===== src/rtl/multicyc_mcu.sv =====
// Multi-cycle MIPS-style control unit: Moore FSM sequencing fetch, decode,
// memory, ALU, branch and jump steps, with optional stalling on mem_ready.
module multicyc_mcu #(
  parameter int MEMWAIT_EN = 1
) (
  input  logic       clk,
  input  logic       reset,
  input  logic [5:0] opcode,
  input  logic       mem_ready,
  output logic       ir_we,
  output logic       pc_we,
  output logic       is_beq,
  output logic       iord,
  output logic       mem_rd,
  output logic       mem_we,
  output logic       alu_a_sel,
  output logic [1:0] alu_b_sel,
  output logic [1:0] pc_src,
  output logic       reg_we,
  output logic       wreg_dst_sel,
  output logic       wrbck_sel,
  output logic [3:0] aluop,
  output logic       instr_done,
  output logic       illegal_op,
  output logic [3:0] state_debug
);

  localparam logic [5:0] OP_RTYPE = 6'b000000;
  localparam logic [5:0] OP_LW    = 6'b100011;
  localparam logic [5:0] OP_SW    = 6'b101011;
  localparam logic [5:0] OP_BEQ   = 6'b000100;
  localparam logic [5:0] OP_ADDI  = 6'b001000;
  localparam logic [5:0] OP_J     = 6'b000010;

  localparam logic [3:0] ALU_ADD   = 4'd0;
  localparam logic [3:0] ALU_SUB   = 4'd1;
  localparam logic [3:0] ALU_FUNCT = 4'd2;

  typedef enum logic [3:0] {
    FETCH    = 4'd0,
    DECODE   = 4'd1,
    MEMADR   = 4'd2,
    MEMRD    = 4'd3,
    MEMWB    = 4'd4,
    MEMWR    = 4'd5,
    EXEC     = 4'd6,
    ALUWB    = 4'd7,
    BRANCH   = 4'd8,
    ADDIEXEC = 4'd9,
    ADDIWB   = 4'd10,
    JUMP     = 4'd11
  } state_t;

  state_t state, next_state;
  logic   ready;

  // With waiting disabled the memory is assumed to always complete in one cycle.
  assign ready = (MEMWAIT_EN != 0) ? mem_ready : 1'b1;

  always_ff @(posedge clk) begin
    if (reset) state <= FETCH;
    else       state <= next_state;
  end

  always_comb begin
    next_state   = FETCH;
    ir_we        = 1'b0;
    pc_we        = 1'b0;
    is_beq       = 1'b0;
    iord         = 1'b0;
    mem_rd       = 1'b0;
    mem_we       = 1'b0;
    alu_a_sel    = 1'b0;
    alu_b_sel    = 2'b00;
    pc_src       = 2'b00;
    reg_we       = 1'b0;
    wreg_dst_sel = 1'b0;
    wrbck_sel    = 1'b0;
    aluop        = ALU_ADD;
    instr_done   = 1'b0;
    illegal_op   = 1'b0;
    state_debug  = state;

    case (state)
      FETCH: begin
        mem_rd     = 1'b1;
        alu_b_sel  = 2'b01;
        ir_we      = ready;
        pc_we      = ready;
        next_state = ready ? DECODE : FETCH;
      end
      DECODE: begin
        alu_b_sel = 2'b11;
        case (opcode)
          OP_LW, OP_SW: next_state = MEMADR;
          OP_RTYPE:     next_state = EXEC;
          OP_BEQ:       next_state = BRANCH;
          OP_ADDI:      next_state = ADDIEXEC;
          OP_J:         next_state = JUMP;
          default: begin
            illegal_op = 1'b1;
            next_state = FETCH;
          end
        endcase
      end
      MEMADR: begin
        alu_a_sel  = 1'b1;
        alu_b_sel  = 2'b10;
        next_state = (opcode == OP_SW) ? MEMWR : MEMRD;
      end
      MEMRD: begin
        iord       = 1'b1;
        mem_rd     = 1'b1;
        next_state = ready ? MEMWB : MEMRD;
      end
      MEMWB: begin
        reg_we     = 1'b1;
        wrbck_sel  = 1'b1;
        instr_done = 1'b1;
      end
      MEMWR: begin
        iord       = 1'b1;
        mem_we     = ready;
        instr_done = ready;
        next_state = ready ? FETCH : MEMWR;
      end
      EXEC: begin
        alu_a_sel  = 1'b1;
        aluop      = ALU_FUNCT;
        next_state = ALUWB;
      end
      ALUWB: begin
        reg_we       = 1'b1;
        wreg_dst_sel = 1'b1;
        instr_done   = 1'b1;
      end
      BRANCH: begin
        alu_a_sel  = 1'b1;
        aluop      = ALU_SUB;
        is_beq     = 1'b1;
        pc_src     = 2'b01;
        instr_done = 1'b1;
      end
      ADDIEXEC: begin
        alu_a_sel  = 1'b1;
        alu_b_sel  = 2'b10;
        next_state = ADDIWB;
      end
      ADDIWB: begin
        reg_we     = 1'b1;
        instr_done = 1'b1;
      end
      JUMP: begin
        pc_we      = 1'b1;
        pc_src     = 2'b10;
        instr_done = 1'b1;
      end
      default: begin
        next_state = FETCH;
      end
    endcase

    // Reset silences every output so an aborted access never writes anything.
    if (reset) begin
      ir_we        = 1'b0;
      pc_we        = 1'b0;
      is_beq       = 1'b0;
      iord         = 1'b0;
      mem_rd       = 1'b0;
      mem_we       = 1'b0;
      alu_a_sel    = 1'b0;
      alu_b_sel    = 2'b00;
      pc_src       = 2'b00;
      reg_we       = 1'b0;
      wreg_dst_sel = 1'b0;
      wrbck_sel    = 1'b0;
      aluop        = ALU_ADD;
      instr_done   = 1'b0;
      illegal_op   = 1'b0;
      state_debug  = 4'd0;
    end
  end

endmodule


===== config.mk =====
export PLATFORM = ihp-sg13g2
export DESIGN_NAME = multicyc_mcu
export DESIGN_NICKNAME = d
export VERILOG_FILES = /design/src/rtl/multicyc_mcu.sv
export SDC_FILE = /design/constraint.sdc
export NUM_CORES = 1
export LEC_CHECK = 0
export BUFFER_PORTS_ARGS = -buffer_cell sg13g2_buf_2
export CORE_AREA = 24 24 87 90
export CTS_CLUSTER_SIZE = 7
export DETAILED_ROUTE_END_ITERATION = 7
export DIE_AREA = 0 0 111 114
export GPL_TIMING_DRIVEN = 0
export PLACE_DENSITY_LB_ADDON = 0.1
export SKIP_LAST_GASP = 1
export SYNTH_ARGS = -nofsm -noshare
export SYNTH_HDL_FRONTEND = slang
export SYNTH_SLANG_ARGS = --single-unit

===== constraint.sdc =====
create_clock -name clk -period 1.38 [get_ports clk]
set_input_delay 0.276 -clock clk [delete_from_list [all_inputs] [get_ports clk]]
set_output_delay 0.276 -clock clk [all_outputs]
set_load 0.005 [all_outputs]

# Yosys cells after proc, flatten, opt, wreduce, memory -nomap -nowiden
# Index checks and enable logic that the tools add are counted.
# op_classes
n_eq_ne	16
mux	38
n_reduce_logical	10
# ops
cell	n
one-hot mux 4 bit (7 select lines)	1
2-to-1 mux 1 bit	24
one-hot mux 4 bit (5 select lines)	1
equality test 4 x 3 -> 1 bit (second input constant)	4
equality test 4 bit (second input constant)	4
equality test 6 bit (second input constant)	2
2-to-1 mux 3 bit	3
equality test 4 x 2 -> 1 bit (second input constant)	2
2-to-1 mux 4 bit	2
one-hot mux 2 bit (2 select lines)	2
OR reduction 2 bit	4
equality test 6 x 2 -> 1 bit (second input constant)	1
equality test 6 x 3 -> 1 bit (second input constant)	1
equality test 6 x 4 -> 1 bit (second input constant)	1
zero test 6 bit	1
one-hot mux 2 bit (3 select lines)	1
OR reduction 6 bit	1
OR reduction 5 bit	1
equality test 4 x 1 -> 1 bit (second input constant)	1
zero test 4 bit	1
2-to-1 mux 2 bit	2
one-hot mux 1 bit (2 select lines)	2
OR reduction 4 bit	1
OR reduction 3 bit	1
# totals
reg_bits	4
in_bits	9
out_inout_bits	24
word_cells	65

# Depth between registers and ports, before layout
# Gate-level depths: netlist (run 1).
# logic_depth
ltp_word	5
depth_mapped	6
mapped_depth_nobuf	4

# Worst setup path after synthesis (run 1)
# No wires, ideal clock.
# synth_timing
kind	input -> output
from	in reset
to	out illegal_op
t_arrival_ns	0.714
t_required_ns	1.104
setup_slack_ns	0.390
stages	4
path_buffers	0
path_cell_list	or2_1 nand2b_1 nor3_1 and2_1
# synth_between
elab_chain_cells	1
# synth_lines
item	line_no	rtl
from (decl)	7	input logic reset,
2-to-1 mux 1 bit	164	if (reset) begin
to (decl)	24	output logic illegal_op,
# Every way passes these cells.

# Worst setup path after layout (run 1)
# layout_timing
from	reg state[1]
to	out pc_we
# layout_between
elab_chain_cells	3
word_cells_on_any_way	4
cone_classes	1 x eq/ne; 2 x mux; 1 x reduce/logical
# layout_lines
item	line_no	rtl
from (decl)	54	state_t state, next_state;
from (signal assigned)	62	else state <= next_state;
equality test 4 bit / zero test 4 bit (equally long branches)	84	case (state)
one-hot mux 1 bit (2 select lines) *	84	
2-to-1 mux 1 bit *	164	
to (decl)	11	output logic pc_we,
# Every way passes the cells marked *; elsewhere a longest branch is shown, timed or not.

==> summary.txt, run 1 <==
Drt
  – Via count: 731
  – DR WL/cell: 23.5 um
  – DRC: 0
  – First-pass detailed-route iteration total: 4
  – DR iter-0 viols: 33
  – DRT Wirelength: 3320 um
  – Vias per cell: 5.18
  – Post-route ant nets: 0

Placement
  – Post-DP Area: 1470 sq um
  – GP Congestion: 0.523
  – Placed Cells: 138
  – Post-DP HPWL: 2880 um
  – I/O Buffers: 30

STA
  – Post-route minimum period: 1.28 ns
  – Relative slew slack: 92.2%
  – Final Cycle Share: 92.6%
  – Final Max Tran Viols: 0
  – Slew @ Worst Pin: 0.196 ns
  – Unrepaired setup endpoints after global routing: true
  – Max Fclk: 783 MHz
  – Fin. Hold Viols: 0
  – Pins over their fanout limit: 0
  – Final setup viols: 0
  – Final Skew: 0.000376 ns
  – Hold WS: 0.371 ns

GRT
  – Vias in the first global route: 802
  – Largest net degree at the start of global routing: 9
  – Initial antenna violation count: 0
  – Tot GR Track Use: 3.68%
  – Total grt overflow: 0
  – First-pass GRT wire length: 5100 um

Cells and area
  – Area of the multi-input gates: 782 sq um
  – Regs by FF count: state x4
  – Largest reg by FF count: state
  – Largest register FFs: 4
  – # diodes: 0
  – Finished Layout Cells: 141
  – Register area: 196 sq um
  – Fillers: 272
  – Fraction of final layout cells sized beyond drive strength 1: 35.5%
  – P&R area growth vs syn: 34.4%
  – Layout Nets: 152
  – Final instance area: 1520 sq um

Power and ir drop
  – NetSw: 72.6 uW
  – Internal power: 238 uW
  – Sequential share of power: 51.6%
  – Sw Share: 23.3%
  – Clk network pwr share: 22.6%
  – Leak: 146 nW
  – Peak supply drop: 1.37 mV
  – Comb power frac: 25.8%
  – PwrDens: 204 nW/um^2

Floorplan
  – Die Ht: 114 um
  – Die Width: 111 um
  – Starting Density: 29.8%
  – # Taps: 0
  – Io pins: 33
  – Rows: 16
  – Full die area: 12,700 sq um
  – Floorplan Core Area: 3800 sq um

Yosys
  – Post-synthesis sequential area ratio: 17.3%
  – Average footprint of a synthesized cell: 11.5 sq um
  – Warnings from Yosys: 1
  – Syn Std Cell Area: 1130 sq um
  – Flops & latches, synth: 4
  – Top FF cell, synth: dfrbpq_1
  – Library cells used by synthesis: 33
  – Post-Syn Instances: 99

Clocking
  – TritonCTS clock tree: done
  – Clk pin slew, worst setup/hold paths: 0.03 ns
  – Clock buffer depth: 2
  – H-Tree Depth: 1
  – Clock Latency Late Sink: 0.13 ns
  – # clock sinks: 4
  – Clk root buf: buf_2
  – CTS buffer count: 3

Min path
  – Hold path start: state[3]$_SDFF_PP0_
  – Hold path endpoint: state[2]$_SDFF_PP0_
  – Worst hold path depth: 2
  – HP Class: flip-flop to flip-flop

Worst setup path
  – Reg2Reg Capture Point: state[1]$_SDFF_PP0_
  – Reg-to-reg critical path startpoint: state[0]$_SDFF_PP0_
  – Worst path arrival time: 1.00 ns
  – Worst R2R Path Depth: 6
  – Reg2reg setup slack: 0.37 ns
  – Required @ worst endpoint: 1.10 ns
  – Crit path capture type: output pin
  – Largest fanout on the critical path: 8
  – Crit path kind: flip-flop to output pin
  – Type of origin of the critical path: flip-flop

Flow run
  – Max-cap violation count: 0

Run status
  – Status: finished clean
-- power by group through the flow --
stage	sequential [mW]	combinational [mW]	clock (mW)
after global placement	0.162	0.0771	0
after floorplan	0.162	0.0456	0
final	0.161	0.0802	0.0703
after detailed placement	0.162	0.0798	0
after CTS	0.161	0.0809	0.0737
after global routing	0.160	0.0906	0.0844
-- layer usage --
layer | GRT usage, % | vias to the layer above | part of all wire (%) | routed length [um]
Metal3 | 6.14 | 6 | 46 | 1540
Metal5 | 0 | - | 0 | 0
Metal1 | - | 411 | - | -
Metal2 | 8.95 | 314 | 53 | 1760
Metal4 | 0 | 0 | 0.39 | 13
-- synth_stat cells, types with 3 or more instances --
cell,number,area share [%]
nand2_1,5,3.2
nor2_1,16,10
a21oi_1,7,5.6
nor3_1,6,4.8
or2_1,3,2.4
nand2b_1,3,2.4
xnor2_1,3,3.8
buf_1,5,3.2
o21ai_1,7,5.6
nor2b_1,3,2.4
dfrbpq_1,4,17
inv_1,7,3.4
-- worst max-delay path, cell delays in order (launching register included) --
cell      delay, ns
dfrbpq_1       0.18
buf_8          0.08
buf_4          0.09
buf_1          0.15
nand2_1        0.10
mux2_1         0.13
nor2_1         0.05
buf_2          0.08
-- worst max path at each step --
| stage | startpoint | to | slack [ns] | depth (start not counted) |
|---|---|---|---|---|
| CTS | state[2]$_SDFF_PP0_ | mem_we | 0.02 | 7 |
| detailed placement | state[2]$_SDFF_PP0_ | mem_we | 0.07 | 7 |
| floorplan | reset | illegal_op | 0.39 | 4 |
| finish | state[1]$_SDFF_PP0_ | pc_we | 0.10 | 7 |
| global placement | reset | illegal_op | 0.14 | 6 |
| global route | state[2]$_SDFF_PP0_ | mem_we | -0.004 | 7 |
-- through the flow --
stage / util (%) / power [mW] / setup WS [ns] / setup TNS [ns]
after floorplan: - / 0.208 / 0.390 / 0
after global placement: 37.7 / 0.239 / 0.139 / 0
after detailed placement: 38.7 / 0.242 / 0.0695 / 0
after CTS: 39.6 / 0.315 / 0.0168 / 0
after global routing: 40.1 / 0.335 / -0.00448 / -0.00448
final: 40.1 / 0.311 / 0.102 / 0
-- placed cells by master, fill, tap and decap left out, types with 4 or more instances in the layout --
cell type	synthesis	layout
inv_1	7	6
nor3_1	6	6
nand2_1	5	4
a21oi_1	7	7
tiehi	1	4
nor2_1	16	15
buf_2	1	37
buf_1	5	7
o21ai_1	7	7
dfrbpq_1	4	4
-- cell type report --
type	instances	area share (%)
Buffer	10	7.98
Multi-Input combinational cell	76	51.3
Inverter	7	2.62
Sequential cell	4	12.9
Timing Repair Buffer	35	20.6
Tie cell	6	2.86
Clock buffer	3	1.79
-- cells by family (layout without fill, tap and decap cells) --
| group | Yosys count | count (layout) | share of synthesized area, % |
|---|---|---|---|
| AOI/OAI and AO/OA | 20 | 20 | 17.9 |
| and+or+nand+nor | 51 | 51 | 42.7 |
| muxes | 1 | 1 | 1.60 |
| xor gates and xnor gates | 4 | 4 | 5.12 |
| DFF | 4 | 4 | 17.3 |
| buffers and inverters | 17 | 55 | 14.1 |
| other | 2 | 6 | 1.28 |
-- what timing repair did --
action                     in CTS  in global routing
hold buffers                    0                  0
setup endpoints to repair       5                  6
setup buffers                   0                  0
gates resized for setup         3                  4
(Power assumes the default switching activity.)
==> inputs of run 2 (changes only) <==
==> constraint.sdc (replaced) <==
create_clock -name clk -period 1.38 [get_ports clk]
set_input_delay 0.138 -clock clk [delete_from_list [all_inputs] [get_ports clk]]
set_output_delay 0.138 -clock clk [all_outputs]
set_load 0.1 [all_outputs]
==> summary.txt, run 2 (synthesis results as in run 1) <==
STA
  – Final Cycle Share: 97.0% (was 92.6%)
  – Max Fclk: 747 MHz (was 783 MHz)
  – Final Skew: 0.000676 ns (was 0.000376 ns)
  – Fin. Hold Viols: 0 (unchanged)
  – Final setup viols: 0 (unchanged)
  – Unrepaired setup endpoints after global routing: true (unchanged)
  – Slew @ Worst Pin: 0.221 ns (was 0.196 ns)
  – Fin Setup TNS: 0 ns (unchanged)
  – Post-route minimum period: 1.34 ns (was 1.28 ns)
  – Pins over their fanout limit: 0 (unchanged)
  – Final Max Tran Viols: 0 (unchanged)
  – Relative slew slack: 91.2% (was 92.2%)

Clocking
  – Clock Latency Late Sink: 0.13 ns (about the same)
  – TritonCTS clock tree: done (unchanged)
  – Clk root buf: buf_2 (unchanged)
  – CTS buffer count: 3 (unchanged)
  – H-Tree Depth: 1 (unchanged)
  – Postcts setup bufs: 0 (unchanged)
  – Clk pin slew, worst setup/hold paths: 0.03 ns (about the same)
  – # clock sinks: 4 (unchanged)
  – Clock buffer depth: 2 (unchanged)
  – Hold_buf cts: 0 (unchanged)

GRT
  – Total grt overflow: 0 (unchanged)
  – Tot GR Track Use: 3.63% (was 3.68%)
  – Initial antenna violation count: 0 (unchanged)
  – First-pass GRT wire length: 5000 um (was 5100 um)
  – Vias in the first global route: 798 (was 802)
  – Largest net degree at the start of global routing: 9 (unchanged)

Drt
  – Metal2 WL: 1790 um (was 1760 um)
  – Metal3 wire len: 1480 um (was 1540 um)
  – DR WL/cell: 23.3 um (was 23.5 um)
  – DRC: 0 (unchanged)
  – Vias per cell: 5.25 (was 5.18)
  – First-pass detailed-route iteration total: 4 (unchanged)
  – Post-route ant nets: 0 (unchanged)
  – Via count: 740 (was 731)
  – DR iter-0 viols: 34 (was 33)
  – Metal4 wire length: 12 um (was 13 um)
  – DRT Wirelength: 3280 um (was 3320 um)

Worst setup path
  – Required @ worst endpoint: 1.24 ns (was 1.10 ns)
  – Crit path capture type: output pin (unchanged)
  – Largest fanout on the critical path: 8 (unchanged)
  – Cell at the slowest stage of the critical path: dfrbpq_1 (unchanged)
  – Cell Chain, Critical Path: buf_8 -> buf_2 -> inv_1 -> nor2_1 -> nand2_1 -> nor3_1 -> buf_8 (was buf_8 -> buf_4 -> buf_1 -> nand2_1 -> mux2_1 -> nor2_1 -> buf_2)
  – Type of origin of the critical path: flip-flop (unchanged)
  – Worst path arrival time: 1.20 ns (was 1.00 ns)
  – Worst path max stage delay: 0.20 ns (was 0.18 ns)
  – Cell mode on critical path: buf_8
  – Crit path kind: flip-flop to output pin (unchanged)

Placement
  – Post-DP Area: 1500 sq um (was 1470 sq um)
  – Post-DP HPWL: 2810 um (was 2880 um)
  – GP Congestion: 0.498 (was 0.523)
  – I/O Buffers: 30 (unchanged)
  – Placed Cells: 138 (unchanged)

Floorplan
  – Starting Density: 29.8% (unchanged)
  – Full die area: 12,700 sq um (unchanged)
  – Io pins: 33 (unchanged)
  – Floorplan Core Area: 3800 sq um (unchanged)
  – # Taps: 0 (unchanged)
  – Rows: 16 (unchanged)
  – Die Width: 111 um (unchanged)
  – Die Ht: 114 um (unchanged)

Power and ir drop
  – Total power: 367 uW (was 311 uW)
  – Peak supply drop: 1.89 mV (was 1.37 mV)
  – Leak: 142 nW (was 146 nW)
  – PwrDens: 228 nW/um^2 (was 204 nW/um^2)

Cells and area
  – Fraction of final layout cells sized beyond drive strength 1: 34.8% (was 35.5%)
  – Commonest cells after routing, fill and taps aside: 27 x buf_2, 15 x nor2_1, 9 x buf_4 (was 37 x buf_2, 15 x nor2_1, 7 x buf_1, 7 x o21ai_1, 7 x a21oi_1)
  – Largest register FFs: 4 (unchanged)
  – Final instance area: 1610 sq um (was 1520 sq um)
  – Layout Nets: 152 (unchanged)
  – # diodes: 0 (unchanged)
  – Regs by FF count: state x4 (unchanged)
  – P&R area growth vs syn: 42.1% (was 34.4%)
  – Largest reg by FF count: state (unchanged)
  – Most common cell after layout, fill and taps aside: buf_2 (unchanged)
  – Fillers: 273 (was 272)
  – Finished Layout Cells: 141 (unchanged)

Min path
  – HP Class: input port to flip-flop (was flip-flop to flip-flop)

Flow run
  – Max-cap violation count: 0 (unchanged)

Run status
  – Status: finished clean (unchanged)
[run 2: path summary, 6_finish.rpt]
path / end / slack, ns / from / depth (start not counted)
max: mem_we / 0.04 / state[2]$_SDFF_PP0_ / 7
min: state[1]$_SDFF_PP0_ / 0.24 / reset / 4
max reg2reg: state[1]$_SDFF_PP0_ / 0.31 / state[0]$_SDFF_PP0_ / 6
min reg2reg: state[2]$_SDFF_PP0_ / 0.36 / state[3]$_SDFF_PP0_ / 2
[run 2: layout make-up]
type,count,area (sq um),share of cell area [%]
multi-input cells,76,789,49.0
repair buffers,35,392,24.3
flip-flops and latches,4,196,12.2
plain buffers,10,125,7.77
tie cells,6,43.5,2.70
inverters,7,38.1,2.36
clock buffers,3,27.2,1.69
[run 2: power breakdown]
group	internal, mW	switching [mW]	total [mW]
Sequential	0.160	0.000610	0.161
Combinational	0.0379	0.0981	0.136
Clock	0.0423	0.0275	0.0699
Total	0.240	0.126	0.367
[run 2: worst max-delay path, delay by kind of cell, from the launching register on]
kind | cells | cell delay [ns]
buf+inv | 4 | 0.45
flops | 1 | 0.20
simple gates | 3 | 0.41
[run 2: repair_timing]
action                                  CTS  global route
gates cloned                              0             0
resized for setup                         5             9
endpoints found under the setup margin    4            10
[run 2: layer usage]
layer	track usage (%)	up-vias	part of all wire, %
Metal1	-	412	-
Metal2	8.75	322	54
Metal3	6.11	6	45
Metal4	0	0	0.37
Metal5	0	-	0
[run 2: per-stage QoR]
step,utilization (%),hold WS [ns],worst slack [ns]
after CTS,41.0,0.246,0.0208
after global placement,38.5,0.394,0.284
after global routing,42.4,0.244,-0.0670
final,42.4,0.244,0.0412
after detailed placement,39.5,0.355,0.0870
after floorplan,-,0.274,-0.207
==> inputs of run 3 (changes only) <==
--- a/config.mk
+++ b/config.mk
@@ -7,6 +7,7 @@
 export LEC_CHECK = 0
 export BUFFER_PORTS_ARGS = -buffer_cell sg13g2_buf_2
 export CORE_AREA = 24 24 87 90
+export CTS_BUF_LIST = sg13g2_buf_4 sg13g2_buf_8 sg13g2_buf_16
 export CTS_CLUSTER_SIZE = 7
 export DETAILED_ROUTE_END_ITERATION = 7
 export DIE_AREA = 0 0 111 114
==> summary.txt, run 3 (synthesis results as in run 1) <==
Min path
  – Hold path endpoint: state[1]$_SDFF_PP0_ (unchanged)
  – Worst hold path depth: 4 (unchanged)
  – HP Class: input port to flip-flop (unchanged)
  – Hold path start: reset (unchanged)

Power and ir drop
  – Peak supply drop: 2.22 mV (was 1.89 mV)
  – Total power: 406 uW (was 367 uW)
  – Leak: 142 nW (about the same)
  – PwrDens: 250 nW/um^2 (was 228 nW/um^2)

GRT
  – Initial antenna violation count: 0 (unchanged)
  – First-pass GRT wire length: 5010 um (was 5000 um)
  – Largest net degree at the start of global routing: 9 (unchanged)
  – Tot GR Track Use: 3.63% (unchanged)
  – Total grt overflow: 0 (unchanged)
  – Vias in the first global route: 797 (was 798)

Floorplan
  – Io pins: 33 (unchanged)
  – Full die area: 12,700 sq um (unchanged)
  – Die Width: 111 um (unchanged)
  – Floorplan Core Area: 3800 sq um (unchanged)
  – Die Ht: 114 um (unchanged)
  – Rows: 16 (unchanged)
  – Starting Density: 29.8% (unchanged)
  – # Taps: 0 (unchanged)

Clocking
  – Clock Latency Late Sink: 0.15 ns (was 0.13 ns)
  – Clk root buf: buf_4 (was buf_2)
  – H-Tree Depth: 1 (unchanged)
  – Postcts setup bufs: 0 (unchanged)
  – CTS buffer count: 3 (unchanged)
  – Clk pin slew, worst setup/hold paths: 0.03 ns (about the same)
  – # clock sinks: 4 (unchanged)
  – TritonCTS clock tree: done (unchanged)
  – Clock buffer depth: 2 (unchanged)
  – Hold_buf cts: 0 (unchanged)

STA
  – Hold WS: 0.226 ns (was 0.244 ns)
  – Unrepaired setup endpoints after global routing: true (unchanged)
  – Relative slew slack: 91.2% (about the same)
  – Pins over their fanout limit: 0 (unchanged)
  – Max Fclk: 736 MHz (was 747 MHz)
  – Post-route minimum period: 1.36 ns (was 1.34 ns)
  – Final Cycle Share: 98.4% (was 97.0%)
  – Final Skew: 0.000463 ns (was 0.000676 ns)
  – Slew @ Worst Pin: 0.221 ns (about the same)
  – Fin. Hold Viols: 0 (unchanged)
  – Fin Setup TNS: 0 ns (unchanged)
  – Final Max Tran Viols: 0 (unchanged)
  – Final setup viols: 0 (unchanged)

Drt
  – Metal3 wire len: 1490 um (was 1480 um)
  – DRT Wirelength: 3280 um (about the same)
  – DRC: 0 (unchanged)
  – Metal4 wire length: 34 um (was 12 um)
  – Uppermost layer routed: Metal4 (unchanged)
  – First-pass detailed-route iteration total: 4 (unchanged)
  – Via count: 744 (was 740)
  – Metal2 WL: 1760 um (was 1790 um)
  – Post-route ant nets: 0 (unchanged)
  – DR iter-0 viols: 37 (was 34)
  – Vias per cell: 5.28 (was 5.25)
  – DR WL/cell: 23.3 um (about the same)

Worst setup path
  – Worst path arrival time: 1.22 ns (was 1.20 ns)
  – Reg-to-reg critical path startpoint: state[0]$_SDFF_PP0_ (unchanged)
  – Reg2reg setup slack: 0.31 ns (about the same)
  – Reg2Reg Capture Point: state[1]$_SDFF_PP0_ (unchanged)
  – Critical path launch point: state[2]$_SDFF_PP0_ (unchanged)
  – Largest fanout on the critical path: 8 (unchanged)
  – CP top delay family: buffers and inverters (unchanged)
  – Cell mode on critical path: buf_8 (unchanged)
  – Required @ worst endpoint: 1.24 ns (about the same)
  – Crit path kind: flip-flop to output pin (unchanged)
  – Type of origin of the critical path: flip-flop (unchanged)
  – Crit path capture type: output pin (unchanged)
  – Cell at the slowest stage of the critical path: dfrbpq_1 (unchanged)
  – Worst R2R Path Depth: 6 (unchanged)
  – Worst path bufs/invs: 4 (unchanged)
  – Worst path max stage delay: 0.20 ns (about the same)
  – Cell Chain, Critical Path: buf_8 -> buf_2 -> inv_1 -> nor2_1 -> nand2_1 -> nor3_1 -> buf_8 (unchanged)

Cells and area
  – Largest register FFs: 4 (unchanged)
  – Final Util: 42.8% (was 42.4%)
  – Fillers: 273 (unchanged)
  – # diodes: 0 (unchanged)
  – Layout Nets: 152 (unchanged)
  – Regs by FF count: state x4 (unchanged)
  – Finished Layout Cells: 141 (unchanged)
  – Most common cell after layout, fill and taps aside: buf_2 (unchanged)
  – P&R area growth vs syn: 43.5% (was 42.1%)
  – Fraction of final layout cells sized beyond drive strength 1: 34.8% (unchanged)
  – Largest reg by FF count: state (unchanged)
  – Commonest cells after routing, fill and taps aside: 24 x buf_2, 15 x nor2_1, 12 x buf_4 (was 27 x buf_2, 15 x nor2_1, 9 x buf_4)

Placement
  – I/O Buffers: 30 (unchanged)
  – Post-DP HPWL: 2810 um (unchanged)
  – GP Congestion: 0.498 (unchanged)
  – Placed Cells: 138 (unchanged)

Run status
  – Status: finished clean (unchanged)

Flow run
  – Max-cap violation count: 0 (unchanged)
[run 3: changes by cell type in the layout (fill, tap and decap cells not counted)]
cell   change
buf_2      -3
buf_4      +3
[run 3: through the flow]
stage / area (sq um) / setup slack, ns
global placement: 1460 / 0.284
detailed placement: 1500 / 0.0870
finish: 1630 / 0.0222
floorplan: 1190 / -0.207
CTS: 1570 / 0.00513
global route: 1630 / -0.0740
[run 3: layout make-up]
type	instances	area [sq um]	area share [%]
Sequential cell	4	196	12.0
Tie cell	6	43.5	2.68
Multi-Input combinational cell	76	789	48.5
Timing Repair Buffer	35	392	24.1
Inverter	7	38.1	2.34
Buffer	10	125	7.69
Clock buffer	3	43.5	2.68
[run 3: worst max path at each step]
stage | cells after the start | slack [ns] | to
3_3_place_gp | 6 | 0.28 | illegal_op
3_5_place_dp | 7 | 0.09 | wrbck_sel
2_1_floorplan | 5 | -0.21 | mem_we
4_1_cts | 7 | 0.005 | pc_we
6_report | 7 | 0.02 | mem_we
5_1_grt | 7 | -0.07 | instr_done
[run 3: power breakdown]
group          switching (mW)  internal, mW  total (mW)
logic                  0.0982        0.0379       0.136
clock network          0.0305        0.0788       0.109
registers            0.000610         0.160       0.161
total                   0.129         0.277       0.406
[run 3: repair_timing]
action                     in CTS  in global routing
cloned                          0                  0
gates resized for setup         5                  9
setup endpoints to repair       4                 10
[run 3: metal layers]
metal   up-vias  GRT usage [%]
Metal5        -              0
Metal4        0              0
Metal3        8           6.11
Metal2      324           8.75
Metal1      412              -
[run 3: worst reg2reg max path, stage delays in order (launching register included)]
cell,delay [ns]
dfrbpq_1,0.17
buf_4,0.09
buf_1,0.17
nand2b_2,0.15
a21oi_1,0.15
o21ai_1,0.12
a21oi_1,0.09
